### src/rtl/fetch_unit_if.sv
// Fetch front-end bundle: instruction-memory request/response, core-side
// instruction handshake, branch redirect and queue occupancy.
interface fetch_unit_if #(
  parameter int ADDR_W = 32,
  parameter int DATA_W = 32,
  parameter int DEPTH  = 4
);
  localparam int CNT_W = $clog2(DEPTH) + 1;

  logic              imem_req;
  logic [ADDR_W-1:0] imem_addr;
  logic              imem_ack;
  logic [DATA_W-1:0] imem_rdata;
  logic              instr_valid;
  logic [DATA_W-1:0] instr;
  logic [ADDR_W-1:0] instr_pc;
  logic              instr_ready;
  logic              redirect;
  logic [ADDR_W-1:0] redirect_pc;
  logic [CNT_W-1:0]  queue_count;

  // Fetch unit side.
  modport master (
    output imem_req, imem_addr, instr_valid, instr, instr_pc, queue_count,
    input  imem_ack, imem_rdata, instr_ready, redirect, redirect_pc
  );

  // Memory/core environment side.
  modport slave (
    input  imem_req, imem_addr, instr_valid, instr, instr_pc, queue_count,
    output imem_ack, imem_rdata, instr_ready, redirect, redirect_pc
  );
endinterface

### src/rtl/fetch_unit.sv
// Instruction fetch front end: one outstanding word request to instruction
// memory, a small circular prefetch queue toward the core, and branch
// redirect with queue flush and discard of an in-flight response.
module fetch_unit #(
  parameter int              ADDR_W   = 32,
  parameter int              DATA_W   = 32,
  parameter logic [ADDR_W-1:0] RESET_PC = '0,
  parameter int              DEPTH    = 4
) (
  input logic         clk,
  input logic         rst,
  fetch_unit_if.master bus
);
  localparam int PTR_W = $clog2(DEPTH);
  localparam int CNT_W = PTR_W + 1;

  typedef enum logic [1:0] {
    IDLE  = 2'd0,
    WAIT  = 2'd1,
    DRAIN = 2'd2
  } state_t;

  state_t            state, state_nxt;
  logic [ADDR_W-1:0] fetch_pc, fetch_pc_nxt;
  logic [ADDR_W-1:0] drain_addr, drain_addr_nxt;
  logic [ADDR_W-1:0] req_addr;
  logic [ADDR_W-1:0] redirect_tgt;
  logic              req;
  logic              push;
  logic              pop;
  logic              has_room;

  logic [DATA_W-1:0] data_mem [DEPTH];
  logic [ADDR_W-1:0] pc_mem   [DEPTH];
  logic [PTR_W-1:0]  wr_ptr, rd_ptr;
  logic [CNT_W-1:0]  count;

  assign redirect_tgt = bus.redirect_pc & ~(ADDR_W'(3));
  // Space is judged on the current count; a same-cycle pop only helps the next issue.
  assign has_room     = (count < CNT_W'(DEPTH));
  // A redirect flushes the queue, so any pop in that cycle is meaningless.
  assign pop          = (count != '0) && bus.instr_ready && !bus.redirect;

  // Next-state, request and push decisions for the fetch FSM.
  always_comb begin
    state_nxt      = state;
    fetch_pc_nxt   = fetch_pc;
    drain_addr_nxt = drain_addr;
    req            = 1'b0;
    req_addr       = fetch_pc;
    push           = 1'b0;
    case (state)
      IDLE: begin
        if (bus.redirect) begin
          fetch_pc_nxt = redirect_tgt;
        end else if (has_room) begin
          req = 1'b1;
          if (bus.imem_ack) begin
            push         = 1'b1;
            fetch_pc_nxt = fetch_pc + ADDR_W'(4);
          end else begin
            state_nxt = WAIT;
          end
        end else begin
          state_nxt = IDLE;
        end
      end
      WAIT: begin
        req = 1'b1;
        if (bus.redirect) begin
          fetch_pc_nxt = redirect_tgt;
          if (bus.imem_ack) begin
            state_nxt = IDLE;
          end else begin
            // Remember the abandoned address so the request stays stable.
            drain_addr_nxt = fetch_pc;
            state_nxt      = DRAIN;
          end
        end else if (bus.imem_ack) begin
          push         = 1'b1;
          fetch_pc_nxt = fetch_pc + ADDR_W'(4);
          state_nxt    = IDLE;
        end else begin
          state_nxt = WAIT;
        end
      end
      DRAIN: begin
        req      = 1'b1;
        req_addr = drain_addr;
        if (bus.redirect) begin
          fetch_pc_nxt = redirect_tgt;
          state_nxt    = DRAIN;
        end else if (bus.imem_ack) begin
          state_nxt = IDLE;
        end else begin
          state_nxt = DRAIN;
        end
      end
      default: begin
        state_nxt = IDLE;
      end
    endcase
  end

  // FSM state, fetch PC and held drain address.
  always_ff @(posedge clk or posedge rst) begin
    if (rst) begin
      state      <= IDLE;
      fetch_pc   <= RESET_PC;
      drain_addr <= '0;
    end else begin
      state      <= state_nxt;
      fetch_pc   <= fetch_pc_nxt;
      drain_addr <= drain_addr_nxt;
    end
  end

  // Queue pointers and occupancy; redirect flushes everything.
  always_ff @(posedge clk or posedge rst) begin
    if (rst) begin
      wr_ptr <= '0;
      rd_ptr <= '0;
      count  <= '0;
    end else if (bus.redirect) begin
      wr_ptr <= '0;
      rd_ptr <= '0;
      count  <= '0;
    end else begin
      if (push) wr_ptr <= wr_ptr + PTR_W'(1);
      if (pop)  rd_ptr <= rd_ptr + PTR_W'(1);
      case ({push, pop})
        2'b10:   count <= count + CNT_W'(1);
        2'b01:   count <= count - CNT_W'(1);
        default: count <= count;
      endcase
    end
  end

  // Queue payload storage; contents are only meaningful below count.
  always_ff @(posedge clk) begin
    if (push) begin
      data_mem[wr_ptr] <= bus.imem_rdata;
      pc_mem[wr_ptr]   <= fetch_pc;
    end
  end

  // Reset forces the request low immediately, abandoning any transaction.
  assign bus.imem_req    = req && !rst;
  assign bus.imem_addr   = bus.imem_req ? req_addr : '0;
  assign bus.instr_valid = (count != '0);
  assign bus.instr       = bus.instr_valid ? data_mem[rd_ptr] : '0;
  assign bus.instr_pc    = bus.instr_valid ? pc_mem[rd_ptr] : '0;
  assign bus.queue_count = count;
endmodule

### src/flat_wrapper.sv
// flat-port wrapper written by rule: the top's interface ports become plain ports
module fetch_unit_flat 
#(
  parameter int              ADDR_W   = 32,
  parameter int              DATA_W   = 32,
  parameter logic [ADDR_W-1:0] RESET_PC = '0,
  parameter int              DEPTH    = 4
)
  (clk, rst, bus_imem_req, bus_imem_addr, bus_instr_valid, bus_instr, bus_instr_pc, bus_queue_count, bus_imem_ack, bus_imem_rdata, bus_instr_ready, bus_redirect, bus_redirect_pc);
  fetch_unit_if #(.ADDR_W(ADDR_W), .DATA_W(DATA_W), .DEPTH(DEPTH)) bus_i ();
  input logic clk;
  input logic rst;
  output wire logic [$bits(bus_i.imem_req)-1:0] bus_imem_req;
  output wire logic [$bits(bus_i.imem_addr)-1:0] bus_imem_addr;
  output wire logic [$bits(bus_i.instr_valid)-1:0] bus_instr_valid;
  output wire logic [$bits(bus_i.instr)-1:0] bus_instr;
  output wire logic [$bits(bus_i.instr_pc)-1:0] bus_instr_pc;
  output wire logic [$bits(bus_i.queue_count)-1:0] bus_queue_count;
  input wire logic [$bits(bus_i.imem_ack)-1:0] bus_imem_ack;
  input wire logic [$bits(bus_i.imem_rdata)-1:0] bus_imem_rdata;
  input wire logic [$bits(bus_i.instr_ready)-1:0] bus_instr_ready;
  input wire logic [$bits(bus_i.redirect)-1:0] bus_redirect;
  input wire logic [$bits(bus_i.redirect_pc)-1:0] bus_redirect_pc;
  assign bus_imem_req = bus_i.imem_req;
  assign bus_imem_addr = bus_i.imem_addr;
  assign bus_instr_valid = bus_i.instr_valid;
  assign bus_instr = bus_i.instr;
  assign bus_instr_pc = bus_i.instr_pc;
  assign bus_queue_count = bus_i.queue_count;
  assign bus_i.imem_ack = bus_imem_ack;
  assign bus_i.imem_rdata = bus_imem_rdata;
  assign bus_i.instr_ready = bus_instr_ready;
  assign bus_i.redirect = bus_redirect;
  assign bus_i.redirect_pc = bus_redirect_pc;
  fetch_unit #(.ADDR_W(ADDR_W), .DATA_W(DATA_W), .RESET_PC(RESET_PC), .DEPTH(DEPTH)) u_core (.clk(clk), .rst(rst), .bus(bus_i));
endmodule
### config.mk
export PLATFORM = ihp-sg13g2
export DESIGN_NAME = fetch_unit_flat
export DESIGN_NICKNAME = d
export VERILOG_FILES = /design/src/rtl/fetch_unit_if.sv /design/src/rtl/fetch_unit.sv /design/src/flat_wrapper.sv
export SDC_FILE = /design/constraint.sdc
export NUM_CORES = 1
export LEC_CHECK = 0
export ABC_AREA = 0
export BUFFER_PORTS_ARGS = -buffer_cell sg13g2_buf_2
export CAP_MARGIN = 15
export CORE_MARGIN = 24
export CORE_UTILIZATION = 40
export CTS_CLUSTER_DIAMETER = 80
export DETAILED_ROUTE_END_ITERATION = 10
export SYNTH_ARGS = -nofsm -noshare
export SYNTH_HDL_FRONTEND = slang
export SYNTH_SLANG_ARGS = --single-unit
export TNS_END_PERCENT = 10
### constraint.sdc
create_clock -name clk -period 4.05 [get_ports clk]
set_input_delay 0.6075 -clock clk [delete_from_list [all_inputs] [get_ports clk]]
set_output_delay 0.6075 -clock clk [all_outputs]
set_load 0.02 [all_outputs]
# --- After elaboration in Yosys (flattened, before gate mapping) ---
# Memories as Yosys holds them, arrays and structs flattened.
# Index checks and enable logic that the tools add are counted.
op_classes:
  n_addsub: 5
  n_mul: 0
  div_mod_pow: 0
  magnitude_cmp: 1
  n_eq_ne: 8
  n_shift: 0
  n_mux: 34
  bitwise_logic: 1
  reduce_logical: 15
op_table:
  columns: ["op", "count"]
  rows:
  - ["2-to-1 mux 32 bit", 9]
  - ["case mux 32 bit (3 select lines)", 1]
  - ["adder 32 x 3 -> 32 bit (second input constant)", 1]
  - ["2-to-1 mux 2 bit", 10]
  - ["2-to-1 mux 1 bit", 9]
  - ["nonzero test 3 bit", 3]
  - ["case mux 2 bit (3 select lines)", 1]
  - ["case mux 3 bit (2 select lines)", 1]
  - ["AND reduction 3 bit", 2]
  - ["adder 2 x 1 -> 2 bit (second input constant)", 2]
  - ["equality test 2 x 1 -> 1 bit (second input constant)", 2]
  - ["equality test 2 bit (second input constant)", 2]
  - ["!= test 2 bit (second input constant)", 2]
  - ["case mux 1 bit (2 select lines)", 2]
  - ["nonzero test 2 bit", 2]
  - ["adder 3 x 1 -> 3 bit (second input constant)", 1]
  - ["logical AND 1 bit", 3]
  - ["< comparator 3 bit (second input constant)", 1]
  - ["2-to-1 mux 3 bit", 1]
  - ["!= test 3 x 2 -> 1 bit (second input constant)", 1]
  - ["!= test 3 bit (second input constant)", 1]
  - ["subtractor 3 x 1 -> 3 bit (second input constant)", 1]
  - ["logical NOT 1 bit", 2]
  - ["logical NOT 2 bit", 1]
  - ["3 further kinds", 3]
word_totals:
  register_bits: 73
  latch_bits: 0
  ramBits: 256
  mem_bits_ro: 0
  input_bits: 69
  output_inout_bits: 101
  memories: 2
memory_table:
  columns: ["name", "words", "word_bits", "read_ports", "rd_ports_with_merged_regs", "write_ports", "line_no", "source"]
  rows:
  - ["u_core.data_mem", 4, 32, 1, 0, 1, "fetch_unit.sv:33", "logic [DATA_W-1:0] data_mem [DEPTH];"]
  - ["u_core.pc_mem", 4, 32, 1, 0, 1, "fetch_unit.sv:34", "logic [ADDR_W-1:0] pc_mem [DEPTH];"]

# --- Depth between registers and ports, before layout ---
# Gate-level depths: netlist (run 1).
logic_depth:
  depth_word: 7
  mapped_depth: 10
  depth_no_buf: 5

# --- Least setup slack after synthesis (run 1) ---
# OpenSTA, ideal clock, no wires.
synth_path:
  kind: "input-to-output"
  start: "in bus_redirect"
  end: "out bus_imem_addr[19]"
  t_arrival_ns: 1.241
  required_ns: 3.442
  path_slack_ns: 2.202
  stages: 6
  n_path_buf: 3
  cell_sequence: "buf_2 -> o21ai_1 -> o21ai_1 -> buf_1 -> buf_1 -> a21oi_1"
synth_via:
  elab_chain_cells: 4
synth_rtl:
  columns: ["element", "line_no", "source"]
  rows:
  - ["start, declared", "flat_wrapper.sv:22", "input wire logic [$bits(bus_i.redirect)-1:0] bus_redirect;"]
  - ["2-to-1 mux 1 bit", "fetch_unit.sv:54", "if (bus.redirect) begin"]
  - ["case mux 1 bit (2 select lines)", "fetch_unit.sv:52", "case (state)"]
  - ["logical AND 1 bit", "fetch_unit.sv:148", "assign bus.imem_req = req && !rst;"]
  - ["2-to-1 mux 32 bit", "fetch_unit.sv:149", "assign bus.imem_addr = bus.imem_req ? req_addr : '0;"]
  - ["end, declared", "flat_wrapper.sv:14", "output wire logic [$bits(bus_i.imem_addr)-1:0] bus_imem_addr;"]
# No other way between the ends.

# --- Worst setup path in the final report (run 1) ---
layout_path:
  start: "reg u_core.rd_ptr[0]"
  end: "out bus_instr[23]"
layout_via:
  elab_chain_cells: 2
layout_rtl:
  columns: ["element", "line_no", "source"]
  rows:
  - ["start, declared", "fetch_unit.sv:35", "logic [PTR_W-1:0] wr_ptr, rd_ptr;"]
  - ["start signal, assigned", "fetch_unit.sv:130", "if (pop) rd_ptr <= rd_ptr + PTR_W'(1);"]
  - ["memory (4 x 32 bit)", null, null]
  - ["2-to-1 mux 32 bit", "fetch_unit.sv:151", "assign bus.instr = bus.instr_valid ? data_mem[rd_ptr] : '0;"]
  - ["end, declared", "flat_wrapper.sv:16", "output wire logic [$bits(bus_i.instr)-1:0] bus_instr;"]
# No other way between the ends.

==> flow_summary.json, run 1 <==
{
  "synth-warning-count": 1,
  "maxSlewHeadroom_pct": 78.2,
  "clock_latency_ns": 0.33,
  "antennaDiodeCount": 0,
  "dpl.cell_count": 1649,
  "drt_first_iter_violations": 401,
  "rows": 69,
  "timing.hold.worst.class": "reg2reg",
  "power.static_leakage_uw": 2.43,
  "yosys.cell_count.top_type": "sg13g2_dfrbpq_1",
  "number_of_max_fanout_violations_in_the_final_report": 0,
  "final_core_utilization_pct": 48.9,
  "path_max_fanout": 8,
  "cts_post_setup_buffers_inserted": 0,
  "critPathCaptureType": "output port",
  "result_of_the_run": "completed",
  "slew_violations": 0,
  "cpMostUsedCell": "sg13g2_buf_1",
  "critPathArrivalTime_ns": 2.07,
  "synth_area_um2": 28000,
  "postCtsResizedCells": 0,
  "post_drt_antenna_nets": 0,
  "tritoncts": "done",
  "crit_required_ns": 3.44,
  "cp_cell_sequence": "buf_1 > buf_1 > mux4_1 > and2_1 > buf_2",
  "totalNegativeSetupSlack_ns": 0,
  "drive_gt1_share_pct": 13.6,
  "avgSynthCellArea_um2": 23.0,
  "critPathTopFamily": "buffers and inverters",
  "synth.top_cell.area_share_pct": 55.5,
  "r2r_slack_ns": 1.81,
  "dp_hpwl_um": 42400,
  "metal4_track_usage_gr_pct": 0,
  "core_region_area_um2": 68900,
  "grt-ovfl-total": 0,
  "die_height_um": 312,
  "tap-cell-count": 0,
  "die_area_um2": 97600,
  "grtUsagemetal3_pct": 12.8,
  "main_flop_type_after_synthesis": "sg13g2_dfrbpq_1",
  "placement.io_buffers": 163,
  "finalNonFillerCells": 1713,
  "detail_route.vias_per_cell": 6.00,
  "cts_buffer_depth": 3,
  "startpoint_type": "register",
  "grt.busiest_layer": "Metal2",
  "timing.clock.skew_ns": 0.00898,
  "ys_top_cells_by_count": "sg13g2_dfrbpq_1, sg13g2_mux2_1, sg13g2_nand2_1",
  "final_period_utilization_pct": 66.0,
  "num_io_pins": 170,
  "worst-slew-pin-transition_ns": 0.546,
  "period_needed_ns": 2.67,
  "groute.layer.metal2.usage_pct": 16.7,
  "critical-path-slowest-cell": "sg13g2_buf_1",
  "path_buf_inv": 3,
  "yosys.area.top_type": "sg13g2_dfrbpq_1",
  "rsz_0062_raised_after_global_routing": "false",
  "ctsHtreeMaxLevel": 3,
  "detailroute.via_count": 10300,
  "drt_drc_violations_left": 0,
  "crit_path_max_incr_delay_ns": 0.44,
  "crit_type": "reg2out",
  "postRouteWirelength_um": 54900,
  "post_synth_main_area_contributors": "sg13g2_dfrbpq_1, sg13g2_mux2_1, sg13g2_mux4_1",
  "report.final.setup_viol": 0,
  "grt_max_degree": 9,
  "cts_inserted_buffers": 51,
  "max_cap_viol_count": 0,
  "final.fill_count": 3780,
  "powerDensity_nw_per_um2": 319,
  "gr-usage-all-layers_pct": 7.29,
  "post_synth_num_cell_types": 36,
  "syn_inst": 1219,
  "drt_pass1_iterations": 4,
  "final-hold-violation-count": 0,
  "worst_setup_hold_path_clk_slew_ns": 0.03,
  "fmax_mhz": 374,
  "final_nets": 1771,
  "vias_in_the_first_global_route": 11200,
  "initial_antenna_violation_count": 0,
  "relative_area_change_from_synthesis_to_final_layout_pct": 20.3,
  "vdd.ir_drop.worst_v": 0.00447,
  "clock-root-buffer": "sg13g2_buf_8",
  "cts.sinks": 317,
  "die-width_um": 312,
  "wl_per_cell_um": 32.0,
  "routability_cong": 0.539,
  "synth.yosys.seq_area_share_pct": 55.5,
  "grt_pass1_wl_um": 83000,
  "yosys_register_bits": 317,
  "initial_utilization_pct": 40.6,
  "hold_buffer_count_at_cts": 0
}
-- metal layers --
metal,wire [µm],vias up
Metal4,591,0
Metal2,27700,4757
Metal5,0,-
Metal3,26600,140
Metal1,-,5381
-- sequential cells by signal, indices dropped and copies added (netlist names) --
name                    flops
u_core.bus.queue_count      3
u_core.drain_addr          30
u_core.fetch_pc            30
u_core.pc_mem             120
u_core.data_mem           128
u_core.wr_ptr               2
u_core.state                2
u_core.rd_ptr               2
-- stage by stage --
step	power, µW	cell area [µm²]	hold WS [ns]	setup slack (ns)
floorplan	7270	29800	0.262	2.03
detailed placement	7830	31100	0.277	1.29
CTS	10800	33700	0.285	1.25
global placement	7780	31100	0.272	1.30
global route	11200	33700	0.305	1.16
finish	10700	33700	0.282	1.38
-- cell usage in the layout, fill, tap and decap left out, types with 15 or more instances in the layout --
cell and instances:
sg13g2_nor2_1 32, sg13g2_buf_16 50, sg13g2_dfrbpq_1 317, sg13g2_buf_2 167
sg13g2_mux2_1 263, sg13g2_nand3_1 26, sg13g2_buf_1 148, sg13g2_mux4_1 62
sg13g2_o21ai_1 44, sg13g2_nand2_1 95, sg13g2_inv_1 15, sg13g2_a21oi_1 54
sg13g2_tiehi 248, sg13g2_and2_1 70
-- power by group --
group,switching [µW],total (µW),internal (µW)
sequential,365,5970,5610
clock,982,2970,1980
combinational,782,1800,1020
-- final timing paths --
| check | cells after the start | to | start |
|---|---|---|---|
| min in group asynchronous | 2 | u_core.drain_addr[31] | rst |
| hold reg to reg | 2 | u_core.pc_mem[3][27] | u_core.pc_mem[3][27] |
| max in group asynchronous | 6 | u_core.drain_addr[21] | rst |
| setup reg to reg | 7 | u_core.data_mem[2][15] | u_core.state[0] |
| hold / removal | 2 | u_core.pc_mem[3][27] | u_core.pc_mem[3][27] |
| setup / recovery | 5 | bus_instr[23] | u_core.rd_ptr[0] |
-- area by class of cell --
type                            count  area [µm²]  area share, %
Timing Repair Buffer              315        2590           7.69
Clock buffer                       61        2530           7.51
Inverter                           12        65.3          0.194
Tie cell                          252        1830           5.43
Sequential cell                   317       15500           46.1
Clock inverter                      3        16.3         0.0485
Multi-Input combinational cell    753       11100           33.0
-- cell families (layout without fill, tap and decap cells) --
family | after synthesis | count (layout) | synth area share [%]
AOI/OAI and AO/OA | 122 | 122 | 4.27
xor gates and xnor gates | 5 | 5 | 0.259
buffers and inverters | 147 | 391 | 4.78
DFF | 317 | 317 | 55.5
muxes | 328 | 328 | 25.7
other | 2 | 252 | 0.0519
and+or+nand+nor | 298 | 298 | 9.42
-- worst min-delay path, stage by stage (launching register included) --
cell and delay [ns]:
sg13g2_dfrbpq_1 0.17, sg13g2_nand2_1 0.04, sg13g2_o21ai_1 0.04
No activity file was read; power rests on OpenSTA's default activity.
==> run 2, diff against run 1 <==
--- a/config.mk
+++ b/config.mk
@@ -5,7 +5,7 @@
 export SDC_FILE = /design/constraint.sdc
 export NUM_CORES = 1
 export LEC_CHECK = 0
-export ABC_AREA = 0
+export ABC_AREA = 1
 export BUFFER_PORTS_ARGS = -buffer_cell sg13g2_buf_2
 export CAP_MARGIN = 15
 export CORE_MARGIN = 24
==> constraint.sdc (replaced) <==
create_clock -name clk -period 2.43 [get_ports clk]
set_input_delay 0.3645 -clock clk [delete_from_list [all_inputs] [get_ports clk]]
set_output_delay 0.3645 -clock clk [all_outputs]
set_load 0.02 [all_outputs]
==> flow_summary.json, run 2 <==
{
  "die-width_um": 313,
  "grt_max_degree": 9,
  "ys_top_cells_by_count": "sg13g2_o21ai_1, sg13g2_dfrbpq_1, sg13g2_nand2_1",
  "relative_area_change_from_synthesis_to_final_layout_pct": 23.2,
  "routability_cong": 0.529,
  "final.fill_count": 4092,
  "drive_gt1_share_pct": 10.6,
  "initial_antenna_violation_count": 0,
  "grt-ovfl-total": 0,
  "timing.hold.worst.class": "in2reg",
  "power.static_leakage_uw": 2.32,
  "result_of_the_run": "completed",
  "main_flop_type_after_synthesis": "sg13g2_dfrbpq_1",
  "cp_cell_sequence": "inv_4 > nor3_2 > nand4_1 > nor3_2 > nand4_1 > buf_2 > nor3_2 > nand3_1 > nor3_2 > nand3_1 > nor3_2 > nand3_1 > nand2_1 > nand2_2 > a21oi_2",
  "report.final.setup_viol": 0,
  "num_io_pins": 170,
  "finalNonFillerCells": 2404,
  "r2r_slack_ns": 0.23,
  "initial_utilization_pct": 40.6,
  "post_synth_main_area_contributors": "sg13g2_dfrbpq_1, sg13g2_o21ai_1, sg13g2_a21oi_1",
  "path_max_fanout": 8,
  "largest_register_ffs": 128,
  "powerDensity_nw_per_um2": 606,
  "detail_route.vias_per_cell": 5.57,
  "die_area_um2": 97700,
  "synth_area_um2": 28000,
  "critPathTopFamily": "simple AND/OR/NAND/NOR gates",
  "drt_pass1_iterations": 5,
  "synth.yosys.seq_area_share_pct": 55.5,
  "die_height_um": 313,
  "placement.io_buffers": 163,
  "crit_path_max_incr_delay_ns": 0.21,
  "critical-path-slowest-cell": "sg13g2_nand4_1",
  "postRouteWirelength_um": 58400,
  "tritoncts": "done",
  "synth-warning-count": 1,
  "post_synth_num_cell_types": 27,
  "critPathCaptureType": "register",
  "crit_cells": 15,
  "cts.sinks": 317,
  "dp_hpwl_um": 45100,
  "max_cap_viol_count": 0,
  "place_area_um2": 32000,
  "vdd.ir_drop.worst_v": 0.00893,
  "cpMostUsedCell": "sg13g2_nor3_2",
  "slew_violations": 0,
  "tap-cell-count": 0,
  "clock-root-buffer": "sg13g2_buf_8",
  "drt_drc_violations_left": 0,
  "r2r_cells": 15,
  "largest_register": "u_core.data_mem",
  "startpoint_type": "register",
  "final-hold-violation-count": 0,
  "wl_per_cell_um": 24.3,
  "post_drt_antenna_nets": 0,
  "fmax_mhz": 454,
  "post-route-cell-area_um2": 34500,
  "rsz_0062_raised_after_global_routing": "false",
  "layout_commonest_cell": "sg13g2_o21ai_1",
  "syn_inst": 1837,
  "pre_cts_ws_ns": 0.207,
  "cts_buffer_depth": 3,
  "drt_first_iter_violations": 608,
  "yosys.area.top_type": "sg13g2_dfrbpq_1",
  "critPathArrivalTime_ns": 2.41,
  "gr-usage-all-layers_pct": 7.69,
  "timing.clock.skew_ns": 0.00964,
  "synth.top_cell.area_share_pct": 55.5,
  "hold_buffer_count_at_cts": 0,
  "maxSlewHeadroom_pct": 85.4,
  "setup_slack_ns": 0.229,
  "detailroute.via_count": 13400,
  "power.total_uw": 20900,
  "core_region_area_um2": 69000,
  "path_buf_inv": 2,
  "worst_hold_path.num_cells": 2,
  "crit_type": "reg2reg",
  "reg_top3": "u_core.data_mem: 128 flops, u_core.pc_mem: 120 flops",
  "dpl.cell_count": 2342,
  "period_needed_ns": 2.20,
  "worst_setup_hold_path_clk_slew_ns": 0.03,
  "worst-slew-pin-transition_ns": 0.367,
  "final_period_utilization_pct": 90.6,
  "ctsHtreeMaxLevel": 3,
  "final_nets": 2465,
  "grt_pass1_wl_um": 90300,
  "totalNegativeSetupSlack_ns": 0,
  "cts_inserted_buffers": 50,
  "antennaDiodeCount": 0,
  "rows": 69,
  "yosys_register_bits": 317,
  "vias_in_the_first_global_route": 13700,
  "clock_latency_ns": 0.34,
  "avgSynthCellArea_um2": 15.2,
  "yosys.cell_count.top_type": "sg13g2_o21ai_1",
  "crit_required_ns": 2.64,
  "layout.cells.most_common_list": "sg13g2_o21ai_1, sg13g2_dfrbpq_1, sg13g2_nand2_1",
  "number_of_max_fanout_violations_in_the_final_report": 0
}
run 2: path summary, 6_finish.rpt:
kind / end / from
max reg2reg: u_core.fetch_pc[31] / u_core.fetch_pc[4]
max: u_core.fetch_pc[31] / u_core.fetch_pc[4]
min: u_core.bus.queue_count[2] / bus_redirect
min in group asynchronous: u_core.fetch_pc[21] / rst
min reg2reg: u_core.rd_ptr[1] / u_core.rd_ptr[1]
max in group asynchronous: u_core.wr_ptr[1] / rst
run 2: stage by stage:
stage / utilization [%] / hold slack (ns)
2_1_floorplan: - / 0.262
3_3_place_gp: 46.4 / 0.273
3_5_place_dp: 46.4 / 0.278
4_1_cts: 50.0 / 0.194
5_1_grt: 50.0 / 0.192
6_report: 50.0 / 0.228
run 2: repair_timing:
item	in CTS	in global routing
setup buffers	0	2
gates resized for setup	0	0
endpoints found under the setup margin	0	3
run 2: cell type report:
class | instances | area [µm²] | share of cell area (%)
clock inverters | 1 | 7.26 | 0.0210
flip-flops and latches | 317 | 15500 | 45.0
clock buffers | 59 | 2460 | 7.13
inverters | 158 | 871 | 2.53
multi-input cells | 1223 | 10600 | 30.6
repair buffers | 394 | 3240 | 9.39
tie cells | 252 | 1830 | 5.30
run 2: worst reg2reg max path, stage delays in order, from the launching register on:
cell	delay, ns
sg13g2_dfrbpq_1	0.20
sg13g2_inv_4	0.06
sg13g2_nor3_2	0.11
sg13g2_nand4_1	0.21
sg13g2_nor3_2	0.14
sg13g2_nand4_1	0.14
sg13g2_buf_2	0.12
sg13g2_nor3_2	0.11
sg13g2_nand3_1	0.21
sg13g2_nor3_2	0.17
sg13g2_nand3_1	0.18
sg13g2_nor3_2	0.16
sg13g2_nand3_1	0.10
sg13g2_nand2_1	0.06
sg13g2_nand2_2	0.05
sg13g2_a21oi_2	0.06
run 2: metal layers:
metal	routed length, µm	track usage, %	share of wire, %	up-vias
Metal4	807	0.00435	1.4	0
Metal5	0	0	0	-
Metal1	-	-	-	7169
Metal2	30100	17.8	52	6080
Metal3	27500	13.3	47	131
run 2: power breakdown:
part           switching, µW  internal, µW
Clock                   1610          3210
Sequential               730         10100
Combinational           3260          1950
run 2: cell families (layout without fill, tap and decap cells):
kind of cell | count (synthesis) | count (layout) | share of synthesized area, %
simple gates | 619 | 619 | 17.7
compound gates | 593 | 593 | 19.4
flops | 317 | 317 | 55.5
buf+inv | 295 | 612 | 6.77
xor+xnor | 11 | 11 | 0.570
other cells | 2 | 252 | 0.0518
